--- config.mk ---
export PLATFORM = ihp-sg13g2
export DESIGN_NAME = lsu_mem_ctrl
export DESIGN_NICKNAME = d
export VERILOG_FILES = /design/src/rtl/lsu_mem_ctrl.sv
export SDC_FILE = /design/constraint.sdc
export NUM_CORES = 1
export LEC_CHECK = 0
export ABC_CLOCK_PERIOD_IN_PS = 1500
export BUFFER_PORTS_ARGS = -buffer_cell sg13g2_buf_2
export CAP_MARGIN = 20
export CORE_MARGIN = 25
export CORE_UTILIZATION = 52
export DETAILED_ROUTE_END_ITERATION = 6
export PLACE_DENSITY = 0.87
export SLEW_MARGIN = 20
export SYNTH_ARGS = -nofsm -noshare
export SYNTH_HDL_FRONTEND = slang
export SYNTH_SLANG_ARGS = --single-unit
--- constraint.sdc ---
create_clock -name clk -period 1.5 [get_ports clk]
set_input_delay 0.075 -clock clk [delete_from_list [all_inputs] [get_ports clk]]
set_output_delay 0.075 -clock clk [all_outputs]
set_load 0.01 [all_outputs]
--- src/rtl/lsu_mem_ctrl.sv ---
// lsu_mem_ctrl: load/store initiator turning byte-addressed requests into 64-bit memory beats
module lsu_mem_ctrl #(
    parameter logic [63:0] MEM_BASE = 64'h0000_0000_8000_0000,
    parameter logic [63:0] MEM_SIZE = 64'h0000_0000_0800_0000
) (
    input  logic        clk,
    input  logic        rst_n,
    input  logic        req_valid,
    output logic        req_ready,
    input  logic        req_wen,
    input  logic [63:0] req_addr,
    input  logic [1:0]  req_size,
    input  logic        req_signed,
    input  logic [63:0] req_wdata,
    output logic        resp_valid,
    input  logic        resp_ready,
    output logic [63:0] resp_rdata,
    output logic        resp_err,
    output logic        ram_rd_en,
    output logic        ram_wr_en,
    output logic [63:0] ram_addr,
    output logic [63:0] ram_wmask,
    output logic [63:0] ram_wr_data,
    input  logic [63:0] ram_rd_data
);
    typedef enum logic [2:0] {IDLE, BEAT0, BEAT1, RESP, ERR} state_t;

    state_t       state;
    logic         wen;
    logic         sgn;
    logic [1:0]   size;
    logic [63:0]  addr;
    logic [63:0]  wdata;
    logic [63:0]  buf_lo;
    logic [63:0]  buf_hi;
    logic [2:0]   off;
    logic [3:0]   nbytes;
    logic         split;
    logic [15:0]  bmask;
    logic [127:0] wshift;
    logic [7:0]   beat_bmask;
    logic         in_beat;
    logic [3:0]   req_nbytes;
    logic         req_fault;

    // Byte lanes of the latched access spread over two consecutive words
    assign off        = addr[2:0];
    assign nbytes     = 4'd1 << size;
    assign split      = ({1'b0, off} + nbytes) > 4'd8;
    assign bmask      = {8'h00, 8'hFF >> (4'd8 - nbytes)} << off;
    assign wshift     = {64'd0, wdata} << {off, 3'b000};
    assign req_nbytes = 4'd1 << req_size;
    assign req_fault  = (req_addr < MEM_BASE) ||
                        (({1'b0, req_addr} + 65'(req_nbytes)) > ({1'b0, MEM_BASE} + {1'b0, MEM_SIZE}));

    function automatic logic [63:0] load_val(input logic [127:0] raw, input logic [2:0] o,
                                             input logic [1:0] s, input logic sg);
        logic [127:0] sh;
        logic [63:0]  v;
        sh = raw >> {o, 3'b000};
        v  = sh[63:0];
        return s == 2'd0 ? {{56{sg & v[7]}}, v[7:0]} :
               s == 2'd1 ? {{48{sg & v[15]}}, v[15:0]} :
               s == 2'd2 ? {{32{sg & v[31]}}, v[31:0]} : v;
    endfunction

    // Memory port is driven only while a beat is in flight, low word in BEAT0, high word in BEAT1
    always_comb begin
        in_beat     = (state == BEAT0) || (state == BEAT1);
        ram_rd_en   = in_beat & ~wen;
        ram_wr_en   = in_beat & wen;
        ram_addr    = in_beat ? {addr[63:3], 3'b000} + ((state == BEAT1) ? 64'd8 : 64'd0) : 64'd0;
        beat_bmask  = ram_wr_en ? ((state == BEAT1) ? bmask[15:8] : bmask[7:0]) : 8'd0;
        ram_wr_data = ram_wr_en ? ((state == BEAT1) ? wshift[127:64] : wshift[63:0]) : 64'd0;
    end

    for (genvar i = 0; i < 8; i++) begin : g_mask
        assign ram_wmask[8*i +: 8] = {8{beat_bmask[i]}};
    end

    // Request/response sequencing with one outstanding access and registered handshake outputs
    always_ff @(posedge clk or negedge rst_n) begin
        if (!rst_n) begin
            state      <= IDLE;
            req_ready  <= 1'b0;
            resp_valid <= 1'b0;
            resp_err   <= 1'b0;
            resp_rdata <= 64'd0;
            wen        <= 1'b0;
            sgn        <= 1'b0;
            size       <= 2'd0;
            addr       <= 64'd0;
            wdata      <= 64'd0;
            buf_lo     <= 64'd0;
            buf_hi     <= 64'd0;
        end else begin
            case (state)
                IDLE: begin
                    req_ready <= 1'b1;
                    if (req_valid && req_ready) begin
                        wen        <= req_wen;
                        sgn        <= req_signed;
                        size       <= req_size;
                        addr       <= req_addr;
                        wdata      <= req_wdata;
                        req_ready  <= 1'b0;
                        resp_valid <= req_fault;
                        resp_err   <= req_fault;
                        state      <= req_fault ? ERR : BEAT0;
                    end
                end
                BEAT0: begin
                    if (!wen) buf_lo <= ram_rd_data;
                    if (split) begin
                        state <= BEAT1;
                    end else begin
                        state      <= RESP;
                        resp_valid <= 1'b1;
                        resp_rdata <= wen ? 64'd0 : load_val({64'd0, ram_rd_data}, off, size, sgn);
                    end
                end
                BEAT1: begin
                    if (!wen) buf_hi <= ram_rd_data;
                    state      <= RESP;
                    resp_valid <= 1'b1;
                    resp_rdata <= wen ? 64'd0 : load_val({ram_rd_data, buf_lo}, off, size, sgn);
                end
                RESP, ERR: begin
                    if (resp_ready) begin
                        state      <= IDLE;
                        req_ready  <= 1'b1;
                        resp_valid <= 1'b0;
                        resp_err   <= 1'b0;
                        resp_rdata <= 64'd0;
                    end
                end
                default: state <= IDLE;
            endcase
        end
    end
endmodule

==> summary.txt, run 1 <==
GRT
  • Maximum number of pins on one net before global-route repair: 9
  • Overall global routing resource usage: 18.6%
  • First-pass GRT wire length: 218000 um
  • Total overflow reported by the global router: 0
  • Number of global-route vias before repair: 26184
  • Number of antenna violations at the first check in global routing: 0

Outcome
  • Result of the run: finished with violations
  • Violated checks: DRC, setup timing

Route
  • Initial detailed-routing violation count: 4554
  • Drt via density: 8.06
  • Average routed wire per standard cell: 46.8 um
  • First-pass iteration count of the detailed router: 7
  • Wire length on Metal4: 36100 um
  • Final routed wirelength across all metal layers: 171000 um
  • Sum of routed wire segments on Metal2: 69100 um
  • Overall via count from detail_route: 29532
  • ANT nets after route: 0
  • Routed length on Metal3: 62900 um
  • Number of remaining DRC errors: 39
  • Top layer in use: Metal5

Setup path
  • Startpoint of the worst register-to-register path: addr[1]
  • Data arrival at the endpoint of the critical path: 2.42 ns
  • Peak per-stage delay on the critical path: 0.26 ns
  • Critical Path RT: 1.66 ns
  • CP Cell Sequence: buf_8, buf_16, buf_16, buf_8, nor2b_1, mux2_1, a21oi_2, o21ai_1, nand3_1, buf_8, buf_16, buf_8, o21ai_1, a22oi_1, o21ai_1
  • Most frequent CP cell: sg13g2_buf_8
  • Largest fanout on the critical path: 8
  • Cell type of the slowest stage on the worst timing path: sg13g2_nand3_1
  • Type of element launching the critical path: flip-flop
  • CP top delay family: compound AO/OA/AOI/OAI gates
  • Endpoint class of the critical path: flip-flop
  • Count of buffer and inverter cells on the critical path: 7
  • Crit path kind: flip-flop to flip-flop
  • Beginning of the critical path: addr[1]

Timing
  • Max_slew headroom: 85.3%
  • Max-fanout violation count: 0
  • Tightest hold margin: 0.0298 ns
  • Min Clock Period, post-route: 2.26 ns
  • Unrepaired setup endpoints after global routing: true
  • Post-route setup slack: -0.756 ns
  • Setup Viol. Count Final: 266
  • Worst Max-Slew Pin Slew: 0.369 ns
  • Final Max Tran Viols: 0
  • Maximum clock frequency: 0.443 GHz
  • Hold Vio Cnt, Final: 0
  • Ratio of final minimum period to clock period: 150%
  • Clock skew: 0.0319 ns

Synth
  • Library cells used by synthesis: 34
  • Gate count of the mapped netlist: 2533
  • Most repeated cell in the gate-level netlist after synthesis: sg13g2_mux2_1
  • Most used flip-flop cell after synthesis: sg13g2_dfrbpq_1
  • Largest cells by area after synthesis: sg13g2_dfrbpq_1, sg13g2_mux2_1, sg13g2_buf_1, sg13g2_o21ai_1, sg13g2_nor2_1
  • Seq/Total Area, Yosys: 34.2%
  • Synth top cells by count: sg13g2_mux2_1, sg13g2_buf_1, sg13g2_dfrbpq_1, sg13g2_nor2_1, sg13g2_o21ai_1
  • Mean instance size in the synthesized netlist: 15.0 um2
  • Number of warnings reported in the yosys synthesis log: 1
  • Cell type with the highest aggregate area in the netlist: sg13g2_dfrbpq_1
  • Netlist area before placement: 0.0381 mm2
  • Fraction of post-synthesis cell area in the top cell type by area: 34.2%
  • Number of synthesized register bits: 266

Clock tree
  • H-tree levels: 3
  • CTS tree: built
  • CTS buffer count: 43
  • CTS Buffer Depth: 3
  • Cell at the root of the clock tree: sg13g2_buf_8
  • Clock-pin slew on the worst setup and hold paths: 0.03 ns
  • Clock latency at the later pin of the worst-skew pair: 0.35 ns
  • Clock net sink count: 266

Power
  • Power density normalized to cell area: 1160 mW/mm2
  • Worst ir drop on vdd: 22500 uV
  • Reported net switching power: 26.5 mW
  • Switching part of the total: 40.0%
  • Gate power share: 64.4%
  • Clk pwr share: 10.3%
  • Lkg Pwr: 1720 nW
  • Cell-internal power: 39.8 mW
  • Portion of total power attributed to sequential cells: 25.3%

Die
  • Initial core utilization: 52.5%
  • Number of primary I/O pins: 461
  • # Taps: 0
  • Core footprint: 0.0725 mm2
  • Overall die area: 0.103 mm2
  • Row Count: 71
  • Floorplan die width: 321 um
  • Die extent in y: 321 um

Placement
  • Final Wtd Congestion: 0.620
  • Worst slack after detailed placement: -0.402 ns
  • Detail Placement HPWL: 99700 um
  • Buffers added on ports: 457

Cells and area
  • Area taken by multi-input logic gates: 0.0227 mm2
  • Number of inserted filler cells in the final layout: 2274
  • Share of final-layout standard cells stronger than drive strength 1: 30.3%
  • Final-stage net count: 3859
  • Post-layout utilization of the core: 78.5%
  • Final antenna diode count: 0
  • Synth-to-layout area growth: 49.4%
  • Seq. cell area: 0.0130 mm2

Hold path
  • Critical hold path startpoint: req_addr[29]
  • Hold Crit Class: input port to flip-flop

Run
  • Number of maximum-capacitance constraint violations: 0
==> state kept, by name (all words and copies together), names as in the netlist <==
register and flops:
addr 64, sgn 1, buf_lo 64, resp_valid 1
req_ready 1, wen 1, wdata 64, state 3
resp_err 1, resp_rdata 64, size 2
==> worst register-to-register path, stage delays in order (launching register included) <==
cell and delay (ns):
sg13g2_dfrbpq_2 0.20, sg13g2_buf_8 0.09, sg13g2_buf_16 0.08, sg13g2_buf_16 0.07
sg13g2_buf_8 0.09, sg13g2_nor2b_1 0.06, sg13g2_mux2_1 0.12, sg13g2_a21oi_2 0.10
sg13g2_o21ai_1 0.20, sg13g2_nand3_1 0.26, sg13g2_buf_8 0.17, sg13g2_buf_16 0.11
sg13g2_buf_8 0.09, sg13g2_o21ai_1 0.06, sg13g2_a22oi_1 0.15, sg13g2_o21ai_1 0.22
==> power by group through the flow <==
stage	clock, mW	sequential, mW	combinational, mW
after floorplan	0	15.6	18.2
after global placement	0	16.1	28.0
after detailed placement	0	16.3	29.1
after CTS	6.66	16.3	35.1
after global routing	7.04	16.9	43.5
final	6.85	16.8	42.6
==> stage by stage <==
stage                     power, mW  cell area [um2]  setup TNS (ns)  instances
after global routing           67.4            56900         -121.31       3664
after global placement         44.1            46100          -17.39       3325
after floorplan                33.8            38300          -0.285       2535
final                          66.3            56900         -101.35       3664
after CTS                      58.0            54800          -51.94       3605
after detailed placement       45.4            46200          -28.78       3328
==> cell families after synthesis <==
group | synth area share, %
simple gates | 16.3
compound gates | 14.8
mux | 23.8
buf+inv | 8.62
flops | 34.2
xor+xnor | 2.29
other cells | 0.0191
==> final timing paths <==
check / to / slack [ns] / cells past startpoint
setup / recovery: resp_rdata[56] / -0.76 / 15
hold / removal: addr[29] / 0.03 / 3
setup reg to reg: resp_rdata[56] / -0.76 / 15
hold reg to reg: resp_rdata[57] / 0.29 / 2
max in group asynchronous: resp_rdata[46] / 0.77 / 4
min in group asynchronous: resp_rdata[7] / 0.15 / 2
==> layout by cell type (no fill, tap or decap), types with 10 or more instances in the layout <==
cell type / count
sg13g2_buf_2: 504
sg13g2_nor3_2: 11
sg13g2_buf_8: 213
sg13g2_or2_1: 10
sg13g2_nor3_1: 31
sg13g2_xor2_1: 31
sg13g2_a22oi_1: 160
sg13g2_buf_1: 490
sg13g2_inv_1: 35
sg13g2_dlygate4sd3_1: 143
sg13g2_mux4_1: 29
sg13g2_mux2_1: 434
sg13g2_nand2_1: 129
sg13g2_o21ai_1: 232
sg13g2_nor4_1: 19
sg13g2_xnor2_1: 29
sg13g2_a221oi_1: 10
sg13g2_nand2b_1: 11
sg13g2_nand4_1: 31
sg13g2_nor2_1: 177
sg13g2_a21o_1: 10
sg13g2_buf_16: 101
sg13g2_dfrbpq_1: 258
sg13g2_a21oi_1: 115
sg13g2_nand3_1: 66
sg13g2_nor2b_1: 21
sg13g2_nand3b_1: 13
sg13g2_buf_4: 58
sg13g2_nand2_2: 58
sg13g2_and2_1: 50
sg13g2_a21oi_2: 53
sg13g2_nor2_2: 70
==> what timing repair did <==
action	4_1_cts	5_1_grt
endpoints found under the hold margin	135	8
setup buffers	96	72
pin swaps	261	162
gates resized for setup	464	239
endpoints found under the setup margin	254	263
hold buffers	135	8
==> final cells by class <==
cell class | instances | share of cell area (%)
Clock buffer | 50 | 3.64
Inverter | 40 | 0.418
Multi-Input combinational cell | 1846 | 39.9
Sequential cell | 266 | 22.9
Tie cell | 3 | 0.0383
Timing Repair Buffer | 1459 | 33.1
==> metal layers <==
metal,vias to the layer above,GRT usage (%)
Metal1,11398,-
Metal2,13578,44.1
Metal3,3985,25.4
Metal4,571,7.49
Metal5,-,0.0698
No activity file was read; power rests on OpenSTA's default activity.
==> inputs of run 2 (changes only) <==
--- a/config.mk
+++ b/config.mk
@@ -8,6 +8,7 @@
 export ABC_CLOCK_PERIOD_IN_PS = 1500
 export BUFFER_PORTS_ARGS = -buffer_cell sg13g2_buf_2
 export CAP_MARGIN = 20
+export CORE_ASPECT_RATIO = 0.9
 export CORE_MARGIN = 25
 export CORE_UTILIZATION = 52
 export DETAILED_ROUTE_END_ITERATION = 6
==> run 2 against run 1 <==
  * The run ends with setup timing unresolved
  * Largest cell class unchanged
  * Combinational power down 4%
  * Routed wire length down 5.7%
  * Critical endpoint is now ram_addr[32]
  * Fmax up 13%
  * Highest routed layer unchanged
  * Largest power group unchanged
  * Register-to-register slack better by 0.31 ns
==> summary.txt, run 2 (synthesized netlist as in run 1, its figures left out) <==
Cells and area
  • Commonest cells after routing, fill and taps aside: sg13g2_buf_2, sg13g2_buf_1, sg13g2_mux2_1
  • Most common cell after layout, fill and taps aside: sg13g2_buf_2
  • Final-stage net count: 3836
  • Share of final-layout standard cells stronger than drive strength 1: 30.1%
  • Final instance area: 0.0566 mm2
  • Synth-to-layout area growth: 48.5%
  • Post-layout utilization of the core: 78.5%

Setup path
  • Crit path kind: flip-flop to output port
  • Beginning of the critical path: addr[3]
  • Endpoint of the worst register-to-register path: resp_rdata[41]
  • Slack of the worst reg-to-reg path: -0.45 ns
  • Largest fanout on the critical path: 5
  • Endpoint class of the critical path: output port
  • Capturing element of the worst setup path: ram_addr[32]
  • Startpoint of the worst register-to-register path: addr[1]
  • Data arrival at the endpoint of the critical path: 1.93 ns
  • Number of cell instances on the worst register-to-register path: 13
  • Critical Path RT: 1.42 ns
  • Type of element launching the critical path: flip-flop

GRT
  • Total overflow reported by the global router: 0
  • Number of global-route vias before repair: 24583
  • Overall global routing resource usage: 16.7%
  • First-pass GRT wire length: 196000 um
  • Maximum number of pins on one net before global-route repair: 9
  • Number of antenna violations at the first check in global routing: 1

Clock tree
  • Clock net sink count: 266
  • CTS Buffer Depth: 3
  • Cell at the root of the clock tree: sg13g2_buf_16
  • H-tree levels: 3
  • Clock latency at the later pin of the worst-skew pair: 0.28 ns
  • CTS buffer count: 43
  • CTS tree: built
  • Clock-pin slew on the worst setup and hold paths: 0.02 ns

Run
  • Number of maximum-capacitance constraint violations: 0

Placement
  • Buffers added on ports: 457
  • Final Wtd Congestion: 0.613
  • Worst slack after detailed placement: -0.270 ns
  • Detail Placement HPWL: 98600 um
  • Post-place instance area: 0.0458 mm2

Route
  • Average routed wire per standard cell: 44.4 um
  • ANT nets after route: 0
  • Final routed wirelength across all metal layers: 162000 um
  • Initial detailed-routing violation count: 4240
  • Drt via density: 7.85
  • Overall via count from detail_route: 28611
  • Number of remaining DRC errors: 0
  • First-pass iteration count of the detailed router: 6

Power
  • Lkg Pwr: 1680 nW
  • Power density normalized to cell area: 1150 mW/mm2
  • Worst ir drop on vdd: 34300 uV
  • Overall power consumption: 65.2 mW

Timing
  • Ratio of final minimum period to clock period: 133%
  • Unrepaired setup endpoints after global routing: true
  • Worst Max-Slew Pin Slew: 0.387 ns
  • Max-fanout violation count: 0
  • Maximum clock frequency: 0.500 GHz
  • Setup Viol. Count Final: 254
  • Clock skew: 0.0147 ns
  • Min Clock Period, post-route: 2.00 ns
  • Final Max Tran Viols: 0
  • Max_slew headroom: 84.6%
  • Hold Vio Cnt, Final: 0
  • Post-route setup slack: -0.502 ns

Outcome
  • Result of the run: finished with violations
  • Violated checks: setup timing

Die
  • Row Count: 67
  • Number of primary I/O pins: 461
  • # Taps: 0
  • Overall die area: 0.103 mm2
  • Initial core utilization: 52.9%
  • Core footprint: 0.0721 mm2
  • Die extent in y: 307 um
  • Floorplan die width: 335 um

Hold path
  • Critical hold path startpoint: ram_rd_data[0]
  • Hold Crit Class: input port to flip-flop
-- run 2: cell types whose count changed in the layout (fill, tap and decap cells not counted), sizes merged --
| cell | change |
|---|---|
| dlygate4sd3 | -25 |
| antennanp | +2 |
| buf | +2 |
-- run 2: timing repair --
| item | 4_1_cts | 5_1_grt |
|---|---|---|
| hold buffers | 117 | 1 |
| setup endpoints to repair | 308 | 289 |
| gates resized for setup | 414 | 274 |
| pin swaps | 191 | 236 |
| hold endpoints to repair | 117 | 1 |
| setup buffers | 89 | 102 |
-- run 2: area by class of cell --
cell class / count / area (um2)
multi-input cells: 1846 / 22700
repair buffers: 1436 / 18300
fillers: 2331 / 15500
flip-flops and latches: 266 / 13000
clock buffers: 50 / 2270
inverters: 40 / 245
tie cells: 3 / 21.8
diodes: 2 / 10.9
-- run 2: report_power, final --
group | switching, mW | internal [mW] | total, mW
Sequential | 2.29 | 14.5 | 16.7
Clock | 2.54 | 4.85 | 7.39
Combinational | 20.7 | 20.4 | 41.1
Total | 25.5 | 39.7 | 65.2
-- run 2: worst min-delay path by stage --
stage | endpoint | slack (ns) | cells after the start
after floorplan | addr[0] | 0.17 | 0
after global placement | wdata[43] | 0.26 | 2
after detailed placement | wdata[25] | 0.27 | 2
after CTS | wdata[39] | 0.0005 | 2
after global routing | buf_lo[0] | -0.02 | 2
final | buf_lo[0] | 0.02 | 2
-- run 2: per-stage QoR --
stage	std cells	hold slack, ns	TNS [ns]
final	3643	0.0222	-66.27
after global routing	3643	-0.0210	-93.04
after CTS	3548	0.000506	-41.53
after detailed placement	3318	0.266	-26.70
after global placement	3314	0.264	-12.21
after floorplan	2535	0.171	-0.285
-- run 2: per-layer routing --
metal   GRT usage, %  routed length, um
Metal3          22.1              56700
Metal2          41.5              69100
Metal4          5.67              34400
Metal5             0               1460
-- run 2: critical path, stage by stage, from the launching register on --
cell             delay, ns
sg13g2_dfrbpq_1       0.18
sg13g2_nand3_1        0.12
sg13g2_nor4_2         0.22
sg13g2_nand4_1        0.14
sg13g2_buf_4          0.13
sg13g2_buf_1          0.09
sg13g2_buf_8          0.08
sg13g2_nor3_1         0.23
sg13g2_nand3_1        0.15
sg13g2_xor2_1         0.14
sg13g2_nor2_1         0.08
sg13g2_buf_2          0.10
==> inputs of run 3 (changes only) <==
--- a/config.mk
+++ b/config.mk
@@ -12,7 +12,8 @@
 export CORE_MARGIN = 25
 export CORE_UTILIZATION = 52
 export DETAILED_ROUTE_END_ITERATION = 6
-export PLACE_DENSITY = 0.87
+export PLACE_DENSITY = 0.79
+export RECOVER_POWER = 25
 export SLEW_MARGIN = 20
 export SYNTH_ARGS = -nofsm -noshare
 export SYNTH_HDL_FRONTEND = slang
==> run 3 against run 2 <==
  * The run still ends with setup timing unresolved
  * Critical path depth is 1 higher
  * Fmax is 2.1% lower
  * First-iteration DRC count is 19% lower
  * Sequential power hardly changed
  * Largest cell class unchanged
  * Routed wire length is 8.4% lower
  * Non-clock buffer count is 30 lower
  * Power is 1.8% lower
  * Sequential share of layout area is 0.072 points higher
  * Clock-buffer cell count stayed put
==> summary.txt, run 3 (synthesized netlist as in run 1, its figures left out) <==
Timing
  • Ratio of final minimum period to clock period: 136%
  • Setup Viol. Count Final: 246
  • Post-route setup slack: -0.544 ns
  • Unrepaired setup endpoints after global routing: true
  • Clock skew: 0.0144 ns
  • Max_slew headroom: 86.5%
  • Min Clock Period, post-route: 2.04 ns
  • Final Max Tran Viols: 0
  • Max-fanout violation count: 0
  • Worst Max-Slew Pin Slew: 0.338 ns
  • Maximum clock frequency: 0.489 GHz
  • Hold Vio Cnt, Final: 0

Setup path
  • Critical Path RT: 1.42 ns
  • CP Cell Sequence: nand3_1, nor4_2, buf_2, nand4_1, buf_4, buf_8, nor4_2, buf_2, nand3_1, xor2_1, nor2_1, buf_2
  • Endpoint class of the critical path: output port
  • Most frequent CP cell: sg13g2_buf_2
  • Crit path kind: flip-flop to output port
  • Largest fanout on the critical path: 4
  • Data arrival at the endpoint of the critical path: 1.97 ns
  • Cell type of the slowest stage on the worst timing path: sg13g2_nor4_2
  • Peak per-stage delay on the critical path: 0.21 ns
  • Type of element launching the critical path: flip-flop

Route
  • Overall via count from detail_route: 27141
  • First-pass iteration count of the detailed router: 5
  • Initial detailed-routing violation count: 3425
  • ANT nets after route: 0
  • Average routed wire per standard cell: 41.0 um
  • Number of remaining DRC errors: 0
  • Final routed wirelength across all metal layers: 148000 um
  • Drt via density: 7.52

Power
  • Portion of total power attributed to sequential cells: 25.9%
  • Reported net switching power: 24.0 mW
  • Cell-internal power: 40.0 mW
  • Power density normalized to cell area: 1140 mW/mm2
  • Switching part of the total: 37.5%
  • Lkg Pwr: 1690 nW
  • Worst ir drop on vdd: 27900 uV
  • Overall power consumption: 64.0 mW
  • Gate power share: 62.7%
  • Clk pwr share: 11.4%

GRT
  • Number of global-route vias before repair: 23789
  • First-pass GRT wire length: 188000 um
  • Total overflow reported by the global router: 0
  • Number of antenna violations at the first check in global routing: 0
  • Overall global routing resource usage: 15.8%
  • Maximum number of pins on one net before global-route repair: 9

Die
  • Number of primary I/O pins: 461
  • Overall die area: 0.103 mm2
  • Initial core utilization: 52.9%
  • Core footprint: 0.0721 mm2
  • Floorplan die width: 335 um
  • # Taps: 0
  • Row Count: 67
  • Die extent in y: 307 um

Clock tree
  • Clock-pin slew on the worst setup and hold paths: 0.03 ns
  • Cell at the root of the clock tree: sg13g2_buf_16
  • CTS buffer count: 43
  • CTS Buffer Depth: 3
  • CTS tree: built
  • Clock net sink count: 266
  • H-tree levels: 3
  • Clock latency at the later pin of the worst-skew pair: 0.28 ns

Cells and area
  • Commonest cells after routing, fill and taps aside: sg13g2_buf_2, sg13g2_buf_1, sg13g2_mux2_1
  • Share of final-layout standard cells stronger than drive strength 1: 29.4%
  • Post-layout utilization of the core: 78.2%
  • Number of inserted filler cells in the final layout: 2412
  • Final instance area: 0.0564 mm2
  • Count of non-filler cells in the finished layout: 3611
  • Final-stage net count: 3806
  • Synth-to-layout area growth: 48.1%
  • Final antenna diode count: 0
  • Most common cell after layout, fill and taps aside: sg13g2_buf_2

Hold path
  • Hold Crit Class: input port to flip-flop

Run
  • Number of maximum-capacitance constraint violations: 0

Placement
  • Placed cell count: 3323
  • Post-place instance area: 0.0459 mm2
  • Worst slack after detailed placement: -0.228 ns
  • Detail Placement HPWL: 96600 um
  • Final Wtd Congestion: 0.629
  • Buffers added on ports: 457

Outcome
  • Result of the run: finished with violations
  • Violated checks: setup timing
[run 3: changes by cell type in the layout (fill, tap and decap cells not counted), sizes merged]
cell,previous run,this run
antennanp,2,0
dlygate4sd3,118,113
buf,1368,1343
[run 3: through the flow]
stage	hold WS [ns]	setup TNS (ns)
2_1_floorplan	0.171	-0.285
3_3_place_gp	0.266	-9.23
3_5_place_dp	0.266	-18.73
4_1_cts	0.000212	-43.41
5_1_grt	-0.00373	-86.77
6_report	0.0414	-61.58
[run 3: worst max-delay path, delay by kind of cell (launching register included)]
kind | cells | cell delay (ns)
XOR/XNOR | 1 | 0.12
flip-flops | 1 | 0.19
AND/OR/NAND/NOR | 6 | 0.79
buffers and inverters | 5 | 0.59
[run 3: timing repair]
item / in CTS / in global routing
gates resized for setup: 419 / 275
pin swaps: 223 / 216
setup endpoints to repair: 268 / 303
setup buffers: 85 / 64
endpoints found under the hold margin: 112 / 1
hold buffers: 112 / 1
[run 3: area by class of cell]
type	count	area, um2	area share, %
Clock buffer	50	2270	4.02
Multi-Input combinational cell	1846	22600	40.0
Timing Repair Buffer	1406	18300	32.4
Sequential cell	266	13000	23.1
Inverter	40	250	0.444
Tie cell	3	21.8	0.0386
[run 3: per-layer routing]
| metal | GRT usage [%] | vias to the layer above | wire length [um] |
|---|---|---|---|
| Metal2 | 39.5 | 12719 | 65200 |
| Metal3 | 21.9 | 2971 | 55200 |
| Metal5 | 0 | - | 1080 |
| Metal1 | - | 11287 | - |
| Metal4 | 3.95 | 164 | 26600 |
[run 3: worst paths after layout]
check | cells past startpoint | to | start | slack [ns]
max in group asynchronous | 4 | buf_lo[35] | rst_n | 0.37
min in group asynchronous | 1 | addr[13] | rst_n | 0.21
max reg2reg | 14 | resp_rdata[38] | addr[1] | -0.43
min | 2 | buf_lo[30] | ram_rd_data[30] | 0.04
max | 12 | ram_addr[47] | addr[5] | -0.54
min reg2reg | 2 | resp_rdata[42] | resp_rdata[42] | 0.28
[run 3: power groups by stage]
stage	clock, mW	sequential [mW]	combinational, mW
final	7.27	16.6	40.2
after global routing	7.49	16.8	41.7
after CTS	7.16	16.3	33.9
after detailed placement	0	16.3	28.5
after global placement	0	16.2	27.7
after floorplan	0	15.6	18.2
